[src/rtl/types.sv]
// Shared DRAM geometry and arbiter state encoding for the PIM memory path.
package types;

  localparam int ADDRESS_LEN        = 32;
  localparam int BURST_ACCESS_WIDTH = 256;

  typedef enum logic [1:0] {
    ARB_IDLE,
    ARB_BUSY,
    ARB_RESP
  } arb_state_t;

endpackage

[src/rtl/rr_pick.sv]
// Combinational round-robin picker: first set request at or after ptr, wrapping.
module rr_pick #(
  parameter  int N  = 4,
  localparam int PW = $clog2(N)
) (
  input  logic [N-1:0]  req,
  input  logic [PW-1:0] ptr,
  output logic [N-1:0]  grant,
  output logic [PW-1:0] idx,
  output logic          any
);

  // Rotating through a doubled vector turns the wrap-around search into a plain scan.
  logic [2*N-1:0] req_rot;
  logic [PW:0]    pos;

  assign req_rot = {req, req} >> ptr;

  // NOTE: every variable gets a default at the top of always_comb so no path infers a latch.
  always_comb begin
    any = 1'b0;
    idx = '0;
    pos = '0;
    for (int k = 0; k < N; k++) begin
      if (!any && req_rot[k]) begin
        any = 1'b1;
        pos = {1'b0, ptr} + (PW + 1)'(k);
        if (pos >= (PW + 1)'(N)) pos = pos - (PW + 1)'(N);
        idx = pos[PW-1:0];
      end
    end
    grant = any ? (N'(1) << idx) : '0;
  end

endmodule

[src/rtl/dram_port_arbiter.sv]
// Round-robin arbiter sharing one full-row DRAM port among NUM_REQ requesters.
// Optional statistics (grant_cnt, busy_cycles) are built when DRAM_ARB_STATS_EN is defined.
module dram_port_arbiter
  import types::*;
#(
  parameter int NUM_REQ = 4,
  parameter int ADDR_W  = ADDRESS_LEN,
  parameter int DATA_W  = BURST_ACCESS_WIDTH
) (
  input  logic                      clk,
  input  logic                      rst,
  input  logic [NUM_REQ-1:0]        req_valid,
  output logic [NUM_REQ-1:0]        req_ready,
  input  logic [NUM_REQ-1:0]        req_we,
  input  logic [NUM_REQ*ADDR_W-1:0] req_addr,
  input  logic [NUM_REQ*DATA_W-1:0] req_wdata,
  output logic [NUM_REQ-1:0]        resp_valid,
  output logic [DATA_W-1:0]         resp_rdata,
`ifdef DRAM_ARB_STATS_EN
  output logic [NUM_REQ*32-1:0]     grant_cnt,
  output logic [31:0]               busy_cycles,
`endif
  output logic [ADDR_W-1:0]         addr,
  output logic                      read_en,
  output logic                      write_en,
  output logic [DATA_W-1:0]         wdata,
  input  logic                      dram_ready,
  input  logic                      dram_complete,
  input  logic                      valid,
  input  logic [DATA_W-1:0]         rdata
);

  localparam int PTR_W = $clog2(NUM_REQ);

  logic [ADDR_W-1:0] addr_arr  [NUM_REQ];
  logic [DATA_W-1:0] wdata_arr [NUM_REQ];

  for (genvar g = 0; g < NUM_REQ; g++) begin : g_unpack
    assign addr_arr[g]  = req_addr[g*ADDR_W +: ADDR_W];
    assign wdata_arr[g] = req_wdata[g*DATA_W +: DATA_W];
  end

  logic [NUM_REQ-1:0] pick_grant;
  logic [PTR_W-1:0]   pick_idx;
  logic               pick_any;

  arb_state_t         state_q,      state_d;
  logic [NUM_REQ-1:0] req_ready_q,  req_ready_d;
  logic [NUM_REQ-1:0] resp_valid_q, resp_valid_d;
  logic               read_en_q,    read_en_d;
  logic               write_en_q,   write_en_d;
  logic               we_q,         we_d;
  logic [ADDR_W-1:0]  addr_q,       addr_d;
  logic [DATA_W-1:0]  wdata_q,      wdata_d;
  logic [DATA_W-1:0]  rdata_q,      rdata_d;
  logic [PTR_W-1:0]   rr_ptr_q,     rr_ptr_d;
  logic [PTR_W-1:0]   owner_q,      owner_d;

  rr_pick #(.N(NUM_REQ)) u_rr_pick (
    .req   (req_valid),
    .ptr   (rr_ptr_q),
    .grant (pick_grant),
    .idx   (pick_idx),
    .any   (pick_any)
  );

  always_comb begin
    state_d      = state_q;
    req_ready_d  = '0;
    resp_valid_d = '0;
    read_en_d    = read_en_q;
    write_en_d   = write_en_q;
    we_d         = we_q;
    addr_d       = addr_q;
    wdata_d      = wdata_q;
    rdata_d      = rdata_q;
    rr_ptr_d     = rr_ptr_q;
    owner_d      = owner_q;
    unique case (state_q)
      ARB_IDLE: begin
        if (pick_any && dram_ready) begin
          req_ready_d = pick_grant;
          owner_d     = pick_idx;
          addr_d      = addr_arr[pick_idx];
          wdata_d     = wdata_arr[pick_idx];
          we_d        = req_we[pick_idx];
          read_en_d   = !req_we[pick_idx];
          write_en_d  = req_we[pick_idx];
          state_d     = ARB_BUSY;
        end
      end
      ARB_BUSY: begin
        // A beat arriving with the completion pulse is still captured.
        if (valid && !we_q) rdata_d = rdata;
        if (dram_complete) begin
          read_en_d    = 1'b0;
          write_en_d   = 1'b0;
          resp_valid_d = NUM_REQ'(1) << owner_q;
          state_d      = ARB_RESP;
        end
      end
      ARB_RESP: begin
        rr_ptr_d = (owner_q == PTR_W'(NUM_REQ - 1)) ? '0 : owner_q + 1'b1;
        state_d  = ARB_IDLE;
      end
      default: state_d = ARB_IDLE;
    endcase
  end

  // NOTE: sequential state uses non-blocking assignments so every flop samples pre-edge values.
  always_ff @(posedge clk) begin
    if (rst) begin
      state_q      <= ARB_IDLE;
      req_ready_q  <= '0;
      resp_valid_q <= '0;
      read_en_q    <= 1'b0;
      write_en_q   <= 1'b0;
      we_q         <= 1'b0;
      addr_q       <= '0;
      wdata_q      <= '0;
      rdata_q      <= '0;
      rr_ptr_q     <= '0;
      owner_q      <= '0;
    end else begin
      state_q      <= state_d;
      req_ready_q  <= req_ready_d;
      resp_valid_q <= resp_valid_d;
      read_en_q    <= read_en_d;
      write_en_q   <= write_en_d;
      we_q         <= we_d;
      addr_q       <= addr_d;
      wdata_q      <= wdata_d;
      rdata_q      <= rdata_d;
      rr_ptr_q     <= rr_ptr_d;
      owner_q      <= owner_d;
    end
  end

  assign req_ready  = req_ready_q;
  assign resp_valid = resp_valid_q;
  assign resp_rdata = rdata_q;
  assign addr       = addr_q;
  assign read_en    = read_en_q;
  assign write_en   = write_en_q;
  assign wdata      = wdata_q;

`ifdef DRAM_ARB_STATS_EN
  logic [31:0] grant_cnt_q [NUM_REQ];
  logic [31:0] grant_cnt_d [NUM_REQ];
  logic [31:0] busy_cycles_q, busy_cycles_d;

  always_comb begin
    for (int i = 0; i < NUM_REQ; i++) begin
      grant_cnt_d[i] = grant_cnt_q[i] + (req_ready_q[i] ? 32'd1 : 32'd0);
    end
    busy_cycles_d = busy_cycles_q;
    if (state_q == ARB_BUSY && busy_cycles_q != '1) busy_cycles_d = busy_cycles_q + 32'd1;
  end

  always_ff @(posedge clk) begin
    if (rst) begin
      for (int i = 0; i < NUM_REQ; i++) grant_cnt_q[i] <= '0;
      busy_cycles_q <= '0;
    end else begin
      for (int i = 0; i < NUM_REQ; i++) grant_cnt_q[i] <= grant_cnt_d[i];
      busy_cycles_q <= busy_cycles_d;
    end
  end

  for (genvar g = 0; g < NUM_REQ; g++) begin : g_stats
    assign grant_cnt[g*32 +: 32] = grant_cnt_q[g];
  end
  assign busy_cycles = busy_cycles_q;
`endif

endmodule

[config.mk]
export PLATFORM = ihp-sg13g2
export DESIGN_NAME = dram_port_arbiter
export DESIGN_NICKNAME = d
export VERILOG_FILES = /design/src/rtl/types.sv /design/src/rtl/rr_pick.sv /design/src/rtl/dram_port_arbiter.sv
export SDC_FILE = /design/constraint.sdc
export NUM_CORES = 1
export LEC_CHECK = 0
export BUFFER_PORTS_ARGS = -buffer_cell sg13g2_buf_2
export CAP_MARGIN = 0
export CORE_AREA = 30 30 650 653
export DETAILED_ROUTE_END_ITERATION = 16
export DIE_AREA = 0 0 680 683
export HOLD_SLACK_MARGIN = 0.05
export PLACE_DENSITY = 0.41
export SYNTH_ARGS = -nofsm -noshare
export SYNTH_HDL_FRONTEND = slang
export SYNTH_SLANG_ARGS = --single-unit
[constraint.sdc]
create_clock -name clk -period 1.7 [get_ports clk]
set_clock_uncertainty 0.15 [all_clocks]
set_input_delay 0.085 -clock clk [delete_from_list [all_inputs] [get_ports clk]]
set_output_delay 0.085 -clock clk [all_outputs]
set_load 0.05 [all_outputs]
# Yosys cells after proc, flatten, opt, wreduce, memory -nomap -nowiden
# Index checks and enable logic that the tools add are counted.
# op_classes
n_reduce_logical,18
eq_ne,5
n_mux,29
shifts,3
addsub,8
mul,0
bitwise,6
n_lt_le_gt_ge,6
div,0
# op_table
operator,count
$bmux 256 s2,1
$mux 256,2
$bmux 32 s2,1
$mux 32,2
$mux 2,11
$ge 3x3->1 const B,4
$mux 1,8
$shl 1x2->4 const A,2
$shr 8x2->4,1
$sub 2x1->2 const B,4
$add 2x2->3 const B,2
$reduce_and 2->1,3
$logic_and 1x1->1,5
$logic_not 1->1,5
$not 1->1,5
$eq 2x2->1 const B,2
$ne 2x2->1 const B,2
$pmux 1 s2,2
$pmux 2 s2,1
$reduce_or 4->1,1
$add 2x1->3 const B,1
$ge 2x3->1 const B,1
$lt 2x3->1 const B,1
$not 2->3,1
7 further kinds,7
# word_totals
out_inout_bits,554
mem_bits_rw,0
in_bits,1421
regBits,561
mem_bits_ro,0
wordCells,86
memories,0
latch_bits,0

# Logic depth before layout (Yosys ltp)
# Gate-level depths: netlist of run 1.
# logic_depth
word_depth,16
ltp_mapped,12
ltp_nobuf,5

# Hierarchy
# Synthesis of run 1 repeated with hierarchy kept, for this count alone.
# hier_totals
hier_cells,2910
hier_area_um2,58557.9
# by_module_without_submodules
mod,cells_each,seq_area_each_um2,instances,area_per_inst_um2
dram_port_arbiter,2878,27482.7,1,58244.0
rr_pick,32,0.0,1,313.9

# Worst setup path before layout of run 1
# Ideal clock, no wire load.
# synth_timing
path_type,reg2reg
startpoint,register rr_ptr_q[0]
endpoint,register wdata_q[160] (netlist: wdata[160])
setup_ns,0.127
t_arrival_ns,1.070
path_buffers,5
stages_incl_launch_ff,11
slack_ns,0.353
path_cell_list,dfrbpq_1 buf_4 nor2b_2 or4_1 buf_8 buf_16 buf_8 buf_8 and3_1 o21ai_1 nand3_1
# synth_between
elab_chain_cells,15
# synth_lines
element,line,source
"start, declared",dram_port_arbiter.sv:56,"logic [PTR_W-1:0] rr_ptr_q, rr_ptr_d;"
"start signal, assigned",dram_port_arbiter.sv:134,rr_ptr_q <= rr_ptr_d;
"parallel branches: the longest is 15 deep, another holds $add 2x1->3",--,
"end signal, assigned",dram_port_arbiter.sv:132,wdata_q <= wdata_d;
"end, declared",dram_port_arbiter.sv:54,"logic [DATA_W-1:0] wdata_q, wdata_d;"
# Several ways; the timed one is not identified. The select of a mux whose other input is x is not followed.
# A chain may end at the register's enable or synchronous reset.

# Final worst setup path of run 1
# layout_timing
startpoint,register rr_ptr_q[1]
endpoint,register read_en_q (netlist: read_en)
# layout_between
elab_chain_cells,16
# layout_lines
element,line,source
"parallel branches: the longest is 16 deep, another holds $add 2x1->3",--,
"end signal, assigned",dram_port_arbiter.sv:128,read_en_q <= read_en_d;
"end, declared",dram_port_arbiter.sv:50,"logic read_en_q, read_en_d;"
# Several ways; the timed one is not identified. The select of a mux whose other input is x is not followed.

==> results of run 1 <==
[power by group through the flow]
stage	clock network, mW	registers [mW]	logic (mW)
after global placement	0	19.6	7.30
after detailed placement	0	19.6	7.29
final	13.3	19.5	10.8
after global routing	14.0	19.5	11.3
after floorplan	0	20.7	2.81
after CTS	13.5	19.5	10.2
[path summary, 6_finish.rpt]
path / to / slack, ns
worst min register to register: resp_rdata[8] / 0.15
worst min-delay path: resp_rdata[8] / 0.15
worst max register to register: read_en / -0.08
worst max-delay path: read_en / -0.08
[worst min-delay path, stage by stage (launching register included)]
cell,delay (ns)
dfrbpq_1,0.17
nand2_1,0.04
a21oi_1,0.05
[layout by cell type (no fill, tap or decap), drive strengths merged]
cell / instances
antennanp: 2
nor3: 4
nand4: 2
nor2b: 11
a21oi: 840
nand3: 290
or3: 2
or4: 2
a22oi: 1
nand3b: 1
xnor2: 1
nor2: 11
buf: 3152
dlygate4sd3: 1827
nand2: 807
and2: 9
dfrbpq: 561
tiehi: 561
nor4: 4
o21ai: 578
and3: 577
a221oi: 5
a21o: 1
nand2b: 3
inv: 585
[area by class of cell]
cell class,count,area share [%]
timing repair buffer,4881,48.26
multi-input combinational,3149,22.36
sequential,561,20.60
clock buffer,98,3.331
tie,561,3.051
inverter,584,2.386
antenna,2,0.008157
clock inverter,1,0.005438
[layer usage]
| layer | vias up | routed length, um | global-route usage (%) |
|---|---|---|---|
| Metal1 | 25880 | - | - |
| Metal2 | 27100 | 197400 | 24.12 |
| Metal3 | 2583 | 212800 | 20.56 |
| Metal4 | 108 | 23530 | 0.7124 |
| Metal5 | - | 2227 | 0.1463 |
[sequential cells by signal, summed over array words and instances, names as in the netlist]
register    count
resp_rdata    256
wdata         256
addr           32
req_ready       4
resp_valid      4
owner_q         2
rr_ptr_q        2
state_q         2
read_en         1
we_q            1
write_en        1
[logic make-up after synthesis]
group	after synthesis	synth area share, %
AOI/OAI and AO/OA	1425	18.54
xor gates and xnor gates	1	0.02075
buffers and inverters	1057	18.36
DFF	561	39.29
other	1	0.01038
and+or+nand+nor	1723	23.78
[timing repair]
action                                 in CTS  in global routing
endpoints found under the hold margin     555                224
setup buffers                             128                 13
hold buffers                             1603                224
gates resized for setup                   518                 77
pin swaps                                 259                 90
setup endpoints to repair                 267                304
==> qor.yml, run 1 <==
layout:
  syn2layout_area_growth_pct: 90.79
  multiInputGateArea_um2: 29850
  fin_area_um2: 133500
  nNetsFinal: 11250
  drive_gt1_share_pct: 28.48
  layout.cells.non_filler: 9837
  fin_util_pct: 34.74
  regArea_um2: 27490
  fillCellCount: 24640
sta:
  rsz0062_at_grt: "true"
  fin_tns_setup_ns: -1.592
  fmax_mhz: 560.6
  tightest_slew_ns: 0.4099
  whs_ns: 0.1453
  relSlewSlack_pct: 83.65
  drv_fanout: 1
  setup_slack_ns: -0.08372
  finalMaxSlewViolations: 0
  min_period_ns: 1.784
  hold_viol_final: 0
  finalSetupViolations: 64
  min_period_over_period_pct: 104.9
worst_setup_path:
  crit_cells: 14
  critPathMaxStageDelay_ns: 0.20
  path_max_fanout: 5
  slowest_stage: "dfrbpq_2"
  worstPathArrival_ns: 1.87
  required_ns: 1.78
  crit_path_start: "rr_ptr_q[1]"
  start_kind: "register"
  worstPathCellList: "buf_2 -> nand2_2 -> a221oi_1 -> buf_1 -> buf_1 -> buf_1 -> buf_1 -> buf_1 -> buf_1 -> buf_1 -> buf_1 -> nor3_2 -> or3_1 -> a221oi_1"
  critPathTopFamily: "buffers and inverters"
  rr_startpoint: "rr_ptr_q[1]"
  path_buf_inv: 9
  critical_path_class: "reg2reg"
  crit_top_cell: "buf_1"
  endpoint_kind: "register"
  ff2ff_path_depth: 14
global_routing:
  grt_use_total_pct: 11.31
  grt_pass1_wl_um: 553800
  grt_max_degree: 17
  antenna_found_initial: 17
  first_global_vias: 56140
  grt_overflow_total: 0
drt:
  wire_per_inst_um: 44.31
  ant_nets: 0
  drt_pass1_iterations: 5
  avgViaCountPerCell: 5.660
  route.final.wire_length_um: 435900
  drc_errors: 0
  drt_first_iter_violations: 3920
  vias: 55670
yosys:
  yosysSeqAreaShare_pct: 39.29
  synth_ff_type: "dfrbpq_1"
  synthTopCellsByCount: "839 x a21oi_1, 717 x nand2_1, 584 x inv_1, 578 x o21ai_1, 576 x and3_1"
  yosysWarnings: 1
  yosysMostFrequentCell: "a21oi_1"
  postSynthAreaPerCell_um2: 14.67
  synthCells: 4768
  yosysTopAreaCellShare_pct: 39.29
  ys_types: 33
  ys_top_cells_by_area: "dfrbpq_1 39%, a21oi_1 11%, and3_1 10%, buf_8 8.3%, o21ai_1 7.5%"
  synth-seq-cells: 561
  yosys.area.top_type: "dfrbpq_1"
  synth_area_um2: 69950
power_and_ir_drop:
  p_per_area_nw_per_um2: 326.4
  worst_ir_drop_vdd_mv: 10.46
  sw_frac_of_total_pct: 24.97
  clkPwrFrac_pct: 30.6
  p_sw_mw: 10.88
  power_leakage_nw: 17020
  pwr-share-comb_pct: 24.8
  p_seq_share_pct: 44.7
  total_power_mw: 43.56
  intPower_mw: 32.67
clock_tree:
  insertion_delay_ns: 0.38
  path_clk_slew_ns: 0.03
  tritoncts: "done"
  cts_buffers: 88
  clockBufferDepth: 3
  clockRootBuffer: "buf_16"
  htreeDepth: 4
  clock-sinks: 561
min_path:
  worst_hold_startpoint: "resp_rdata[8]"
  hold_path_class: "reg2reg"
  whs_path_depth: 2
floorplan:
  start_util_pct: 18.21
  io_pins: 1975
  tap-cell-count: 0
  core_area_um2: 384200
  die_h_um: 683
  die_x_um: 680
  dieArea_um2: 464400
  std_cell_rows: 164
placed_design:
  place_congestion: 0.6723
  numPortBuffers: 1974
  hpwl_um: 359500
  dp_slack_ns: -0.4168
  dp.cells: 7794
  placed_cell_area_um2: 92740
run_status:
  status: "complete, but fails checks"
  violations: "max-fanout violations, negative setup slack"
run:
  max-cap-violations: 0
Note: power is estimated with default switching activity, not from simulation.
==> run 2, diff against run 1 <==
Settings changed: CELL_PAD_IN_SITES_DETAIL_PLACEMENT from default to 1, CELL_PAD_IN_SITES_GLOBAL_PLACEMENT from default to 2, CORE_AREA 30 30 650 653 to 30 30 636 639, DIE_AREA 0 0 680 683 to 0 0 666 669, PLACE_DENSITY 0.41 to 0.61.
==> run 2 against run 1 <==
  * The run still ends with max-fanout violations, negative setup slack unresolved
  * Clock-buffer cell count up 1
  * Critical path depth down 1
  * Core utilization up 0.39 points
  * Maximum frequency up 2.3%
  * Register-to-register slack better by 0.05 ns
  * Combinational power about the same
  * Sequential power about the same
  * Via count down 0.91%
  * Sequential share of layout area up 0.63 points
  * Non-clock buffer count down 140
  * Critical endpoint is now wdata[187]
  * Largest cell class unchanged
  * Largest power group unchanged
  * Highest routed layer unchanged
==> qor.yml, run 2 (synthesized netlist as in run 1, its figures left out) <==
worst_setup_path:
  path_max_fanout: 8
  start_kind: "input pin"
  worstPathArrival_ns: 1.82
  critical_path_class: "in2reg"
  endpoint_kind: "register"
  required_ns: 1.78
clock_tree:
  clockBufferDepth: 3
  htreeDepth: 4
  tritoncts: "done"
  clock-sinks: 561
  cts_buffers: 88
  path_clk_slew_ns: 0.03
  clockRootBuffer: "buf_16"
  insertion_delay_ns: 0.37
floorplan:
  dieArea_um2: 445600
  die_h_um: 669
  tap-cell-count: 0
  core_area_um2: 368700
  io_pins: 1975
  std_cell_rows: 161
  die_x_um: 666
  start_util_pct: 18.97
sta:
  finalSetupViolations: 7
  setup_slack_ns: -0.04387
  rsz0062_at_grt: "true"
  drv_fanout: 1
  finalMaxSlewViolations: 0
  min_period_over_period_pct: 102.6
  min_period_ns: 1.744
  fmax_mhz: 573.4
  relSlewSlack_pct: 88.96
  hold_viol_final: 0
  fin_tns_setup_ns: -0.1385
  tightest_slew_ns: 0.2767
placed_design:
  dp.cells: 7751
  place_congestion: 0.6784
  numPortBuffers: 1974
  placed_cell_area_um2: 91970
  hpwl_um: 368700
power_and_ir_drop:
  power_leakage_nw: 15210
  total_power_mw: 43.31
  p_per_area_nw_per_um2: 334.5
  worst_ir_drop_vdd_mv: 14.81
run_status:
  violations: "max-fanout violations, negative setup slack"
  status: "complete, but fails checks"
drt:
  route.final.wire_length_um: 458000
  ant_nets: 0
  drt_pass1_iterations: 5
  drt_first_iter_violations: 4365
  drc_errors: 0
  vias: 55170
  avgViaCountPerCell: 5.680
  wire_per_inst_um: 47.15
global_routing:
  antenna_found_initial: 29
  grt_pass1_wl_um: 570400
  grt_overflow_total: 0
  grt_use_total_pct: 12.19
  grt_max_degree: 17
  first_global_vias: 56260
run:
  max-cap-violations: 0
layout:
  fin_area_um2: 129500
  drive_gt1_share_pct: 28.26
  fillCellCount: 26970
  fin_util_pct: 35.13
  final_cell_mix: "2168 x buf_2, 1783 x dlygate4sd3_1, 805 x a21oi_1"
  nNetsFinal: 11110
  layout.cells.non_filler: 9713
  final_common_cell: "buf_2"
  syn2layout_area_growth_pct: 85.13
min_path:
  hold_path_class: "in2reg"
[run 2: per-stage QoR]
step                      worst slack [ns]  hold WS (ns)
final                             -0.04387       0.08137
after CTS                         -0.04697       -0.2234
after detailed placement           -0.4758        0.1115
after global routing               -0.1652       0.04551
after global placement             -0.2964        0.1057
after floorplan                     0.3529       0.04076
[run 2: worst paths after layout]
path                         end  slack [ns]  cells after the start      startpoint
hold / removal        wdata[247]        0.08                      4  req_wdata[759]
setup / recovery      wdata[187]       -0.04                     13    req_valid[3]
hold reg to reg   resp_rdata[31]        0.15                      2  resp_rdata[31]
setup reg to reg      wdata[196]       -0.03                     10     rr_ptr_q[1]
[run 2: worst max-delay path: stages]
cell and delay [ns]:
buf_2 0.08, dlygate4sd3_1 0.39, nor2b_1 0.08, or3_1 0.16
buf_16 0.12, buf_1 0.09, buf_8 0.08, buf_4 0.11
buf_4 0.12, buf_2 0.11, a21oi_1 0.10, o21ai_1 0.15
nand3_1 0.13
[run 2: metal layers]
metal	wire length [um]	GRT usage (%)	up-vias
Metal3	215600	21.53	2095
Metal4	22760	0.9155	106
Metal1	-	-	25620
Metal2	217000	26.53	27350
Metal5	2619	0.2183	-
[run 2: repair_timing]
action | in CTS | in global routing
endpoints found under the setup margin | 169 | 278
setup buffers | 16 | 57
hold endpoints to repair | 557 | 210
pin swaps | 35 | 236
gates resized for setup | 71 | 389
gates cloned | 0 | 0
hold buffers | 1574 | 210
[run 2: report_power, final]
group          switching (mW)  total, mW  internal, mW
logic                    5.52       10.5          5.02
clock network            4.89       13.3          8.38
registers               0.497       19.5          19.0
total                    10.9       43.3          32.4
[run 2: layout make-up]
type,count,area [um2],share of cell area [%]
flip-flops and latches,561,27490,21.23
repair buffers,4741,60370,46.62
tie cells,561,4072,3.144
diodes,17,92.53,0.07146
clock inverters,1,5.443,0.004204
clock buffers,99,4447,3.434
multi-input cells,3149,29830,23.04
inverters,584,3179,2.455
==> run 3, diff against run 2 <==
Settings changed: CORE_AREA 30 30 636 639 to 22 22 646 649, DIE_AREA 0 0 666 669 to 0 0 668 671, PLACE_DENSITY 0.61 to 0.59.
==> run 3 against run 2 <==
  * The flow still finishes with violations (max-fanout violations, negative setup slack)
  * Register-to-register slack improved by 0.04 ns
  * First-iteration DRC count fell by 0.69%
  * Sequential power about the same
  * Die area up 0.60%
==> qor.yml, run 3 (synthesized netlist as in run 1, its figures left out) <==
worst_setup_path:
  start_kind: "input pin"
  ff2ff_path_depth: 12
  rr_startpoint: "rr_ptr_q[1]"
  path_max_fanout: 8
  r2r_setup_slack_ns: 0.01
  required_ns: 1.81
  worstPathArrival_ns: 1.88
  endpoint_kind: "register"
  critical_path_class: "in2reg"
  reg2reg_to: "wdata[120]"
sta:
  tightest_slew_ns: 0.3478
  rsz0062_at_grt: "true"
  min_period_over_period_pct: 104.6
  relSlewSlack_pct: 86.13
  finalSetupViolations: 3
  min_period_ns: 1.779
  fin_tns_setup_ns: -0.1189
  whs_ns: 0.1445
  fmax_mhz: 562.3
  setup_slack_ns: -0.07856
  hold_viol_final: 0
  finalMaxSlewViolations: 0
  drv_fanout: 1
run_status:
  status: "complete, but fails checks"
  violations: "max-fanout violations, negative setup slack"
floorplan:
  dieArea_um2: 448200
  tap-cell-count: 0
  io_pins: 1975
  start_util_pct: 17.99
  core_area_um2: 388900
  die_x_um: 668
  die_h_um: 671
  std_cell_rows: 165
min_path:
  worst_hold_startpoint: "resp_rdata[44]"
  hold_path_end: "resp_rdata[44]"
  whs_path_depth: 2
  hold_path_class: "reg2reg"
power_and_ir_drop:
  power_leakage_nw: 16410
  worst_ir_drop_vdd_mv: 10.64
  total_power_mw: 43.42
  p_per_area_nw_per_um2: 330.1
global_routing:
  first_global_vias: 56950
  grt_use_total_pct: 11.83
  grt_overflow_total: 0
  grt_max_degree: 17
  antenna_found_initial: 9
  grt_pass1_wl_um: 563800
clock_tree:
  htreeDepth: 4
  clockRootBuffer: "buf_16"
  clockBufferDepth: 3
  path_clk_slew_ns: 0.02
  clock-sinks: 561
  tritoncts: "done"
  cts_buffers: 88
  insertion_delay_ns: 0.36
layout:
  final_cell_mix: "2165 x buf_2, 1753 x dlygate4sd3_1, 816 x a21oi_1"
  final_common_cell: "buf_2"
  layout.cells.non_filler: 9742
  syn2layout_area_growth_pct: 88.04
  fin_area_um2: 131500
  fin_util_pct: 33.82
  fillCellCount: 28410
  regArea_um2: 27490
  drive_gt1_share_pct: 28.89
  multiInputGateArea_um2: 29770
  nNetsFinal: 11150
placed_design:
  placed_cell_area_um2: 93230
  dp_slack_ns: -0.6669
  dp.cells: 7800
  numPortBuffers: 1974
  hpwl_um: 357000
  place_congestion: 0.6647
drt:
  ant_nets: 0
  route.final.wire_length_um: 446100
  metal4_length_um: 21030
  drt_first_iter_violations: 4335
  drt_pass1_iterations: 5
  wl_metal2_um: 212900
  dr_wl_metal3_um: 209300
  vias: 55250
  drc_errors: 0
  avgViaCountPerCell: 5.671
  wire_per_inst_um: 45.79
run:
  max-cap-violations: 0
==> run 3: layout make-up <==
cell class | count | share of cell area (%)
antenna | 2 | 0.008277
sequential | 561 | 20.90
tie | 561 | 3.096
multi-input combinational | 3149 | 22.63
inverter | 584 | 2.421
clock inverter | 1 | 0.004138
timing repair buffer | 4785 | 47.56
clock buffer | 99 | 3.381
==> run 3: how the worst max path moves through the flow <==
stage	from	end	slack, ns
after floorplan	rr_ptr_q[0]	wdata[160]	0.35
after global placement	req_valid[2]	wdata[249]	-0.27
after detailed placement	req_valid[2]	wdata[237]	-0.67
after CTS	rr_ptr_q[1]	wdata[249]	-0.11
after global routing	rr_ptr_q[1]	wdata[120]	-0.11
final	rst	resp_rdata[220]	-0.08
==> run 3: what timing repair did <==
item / CTS / global route
setup buffers: 71 / 39
pin swaps: 137 / 208
endpoints found under the setup margin: 201 / 284
hold endpoints to repair: 557 / 159
gates resized for setup: 293 / 249
hold buffers: 1592 / 161
==> run 3: critical path, cell delays in order <==
cell and delay (ns):
dlygate4sd3_1 0.37, buf_2 0.09, buf_4 0.14, buf_1 0.21
buf_1 0.24, buf_1 0.18, buf_1 0.14, a21oi_1 0.05
dlygate4sd3_1 0.38
==> run 3: power breakdown <==
| part | internal [mW] | switching, mW |
|---|---|---|
| Sequential | 19.0 | 0.472 |
| Clock | 8.38 | 4.94 |
| Combinational | 5.12 | 5.51 |
| Total | 32.5 | 10.9 |
==> run 3: metal layers <==
| metal | share of wire [%] | GRT usage [%] | up-vias |
|---|---|---|---|
| Metal5 | 0.63 | 0.2187 | - |
| Metal4 | 4.7 | 0.6676 | 79 |
| Metal3 | 47 | 20.64 | 2092 |
| Metal2 | 48 | 26.26 | 27380 |
| Metal1 | - | - | 25700 |
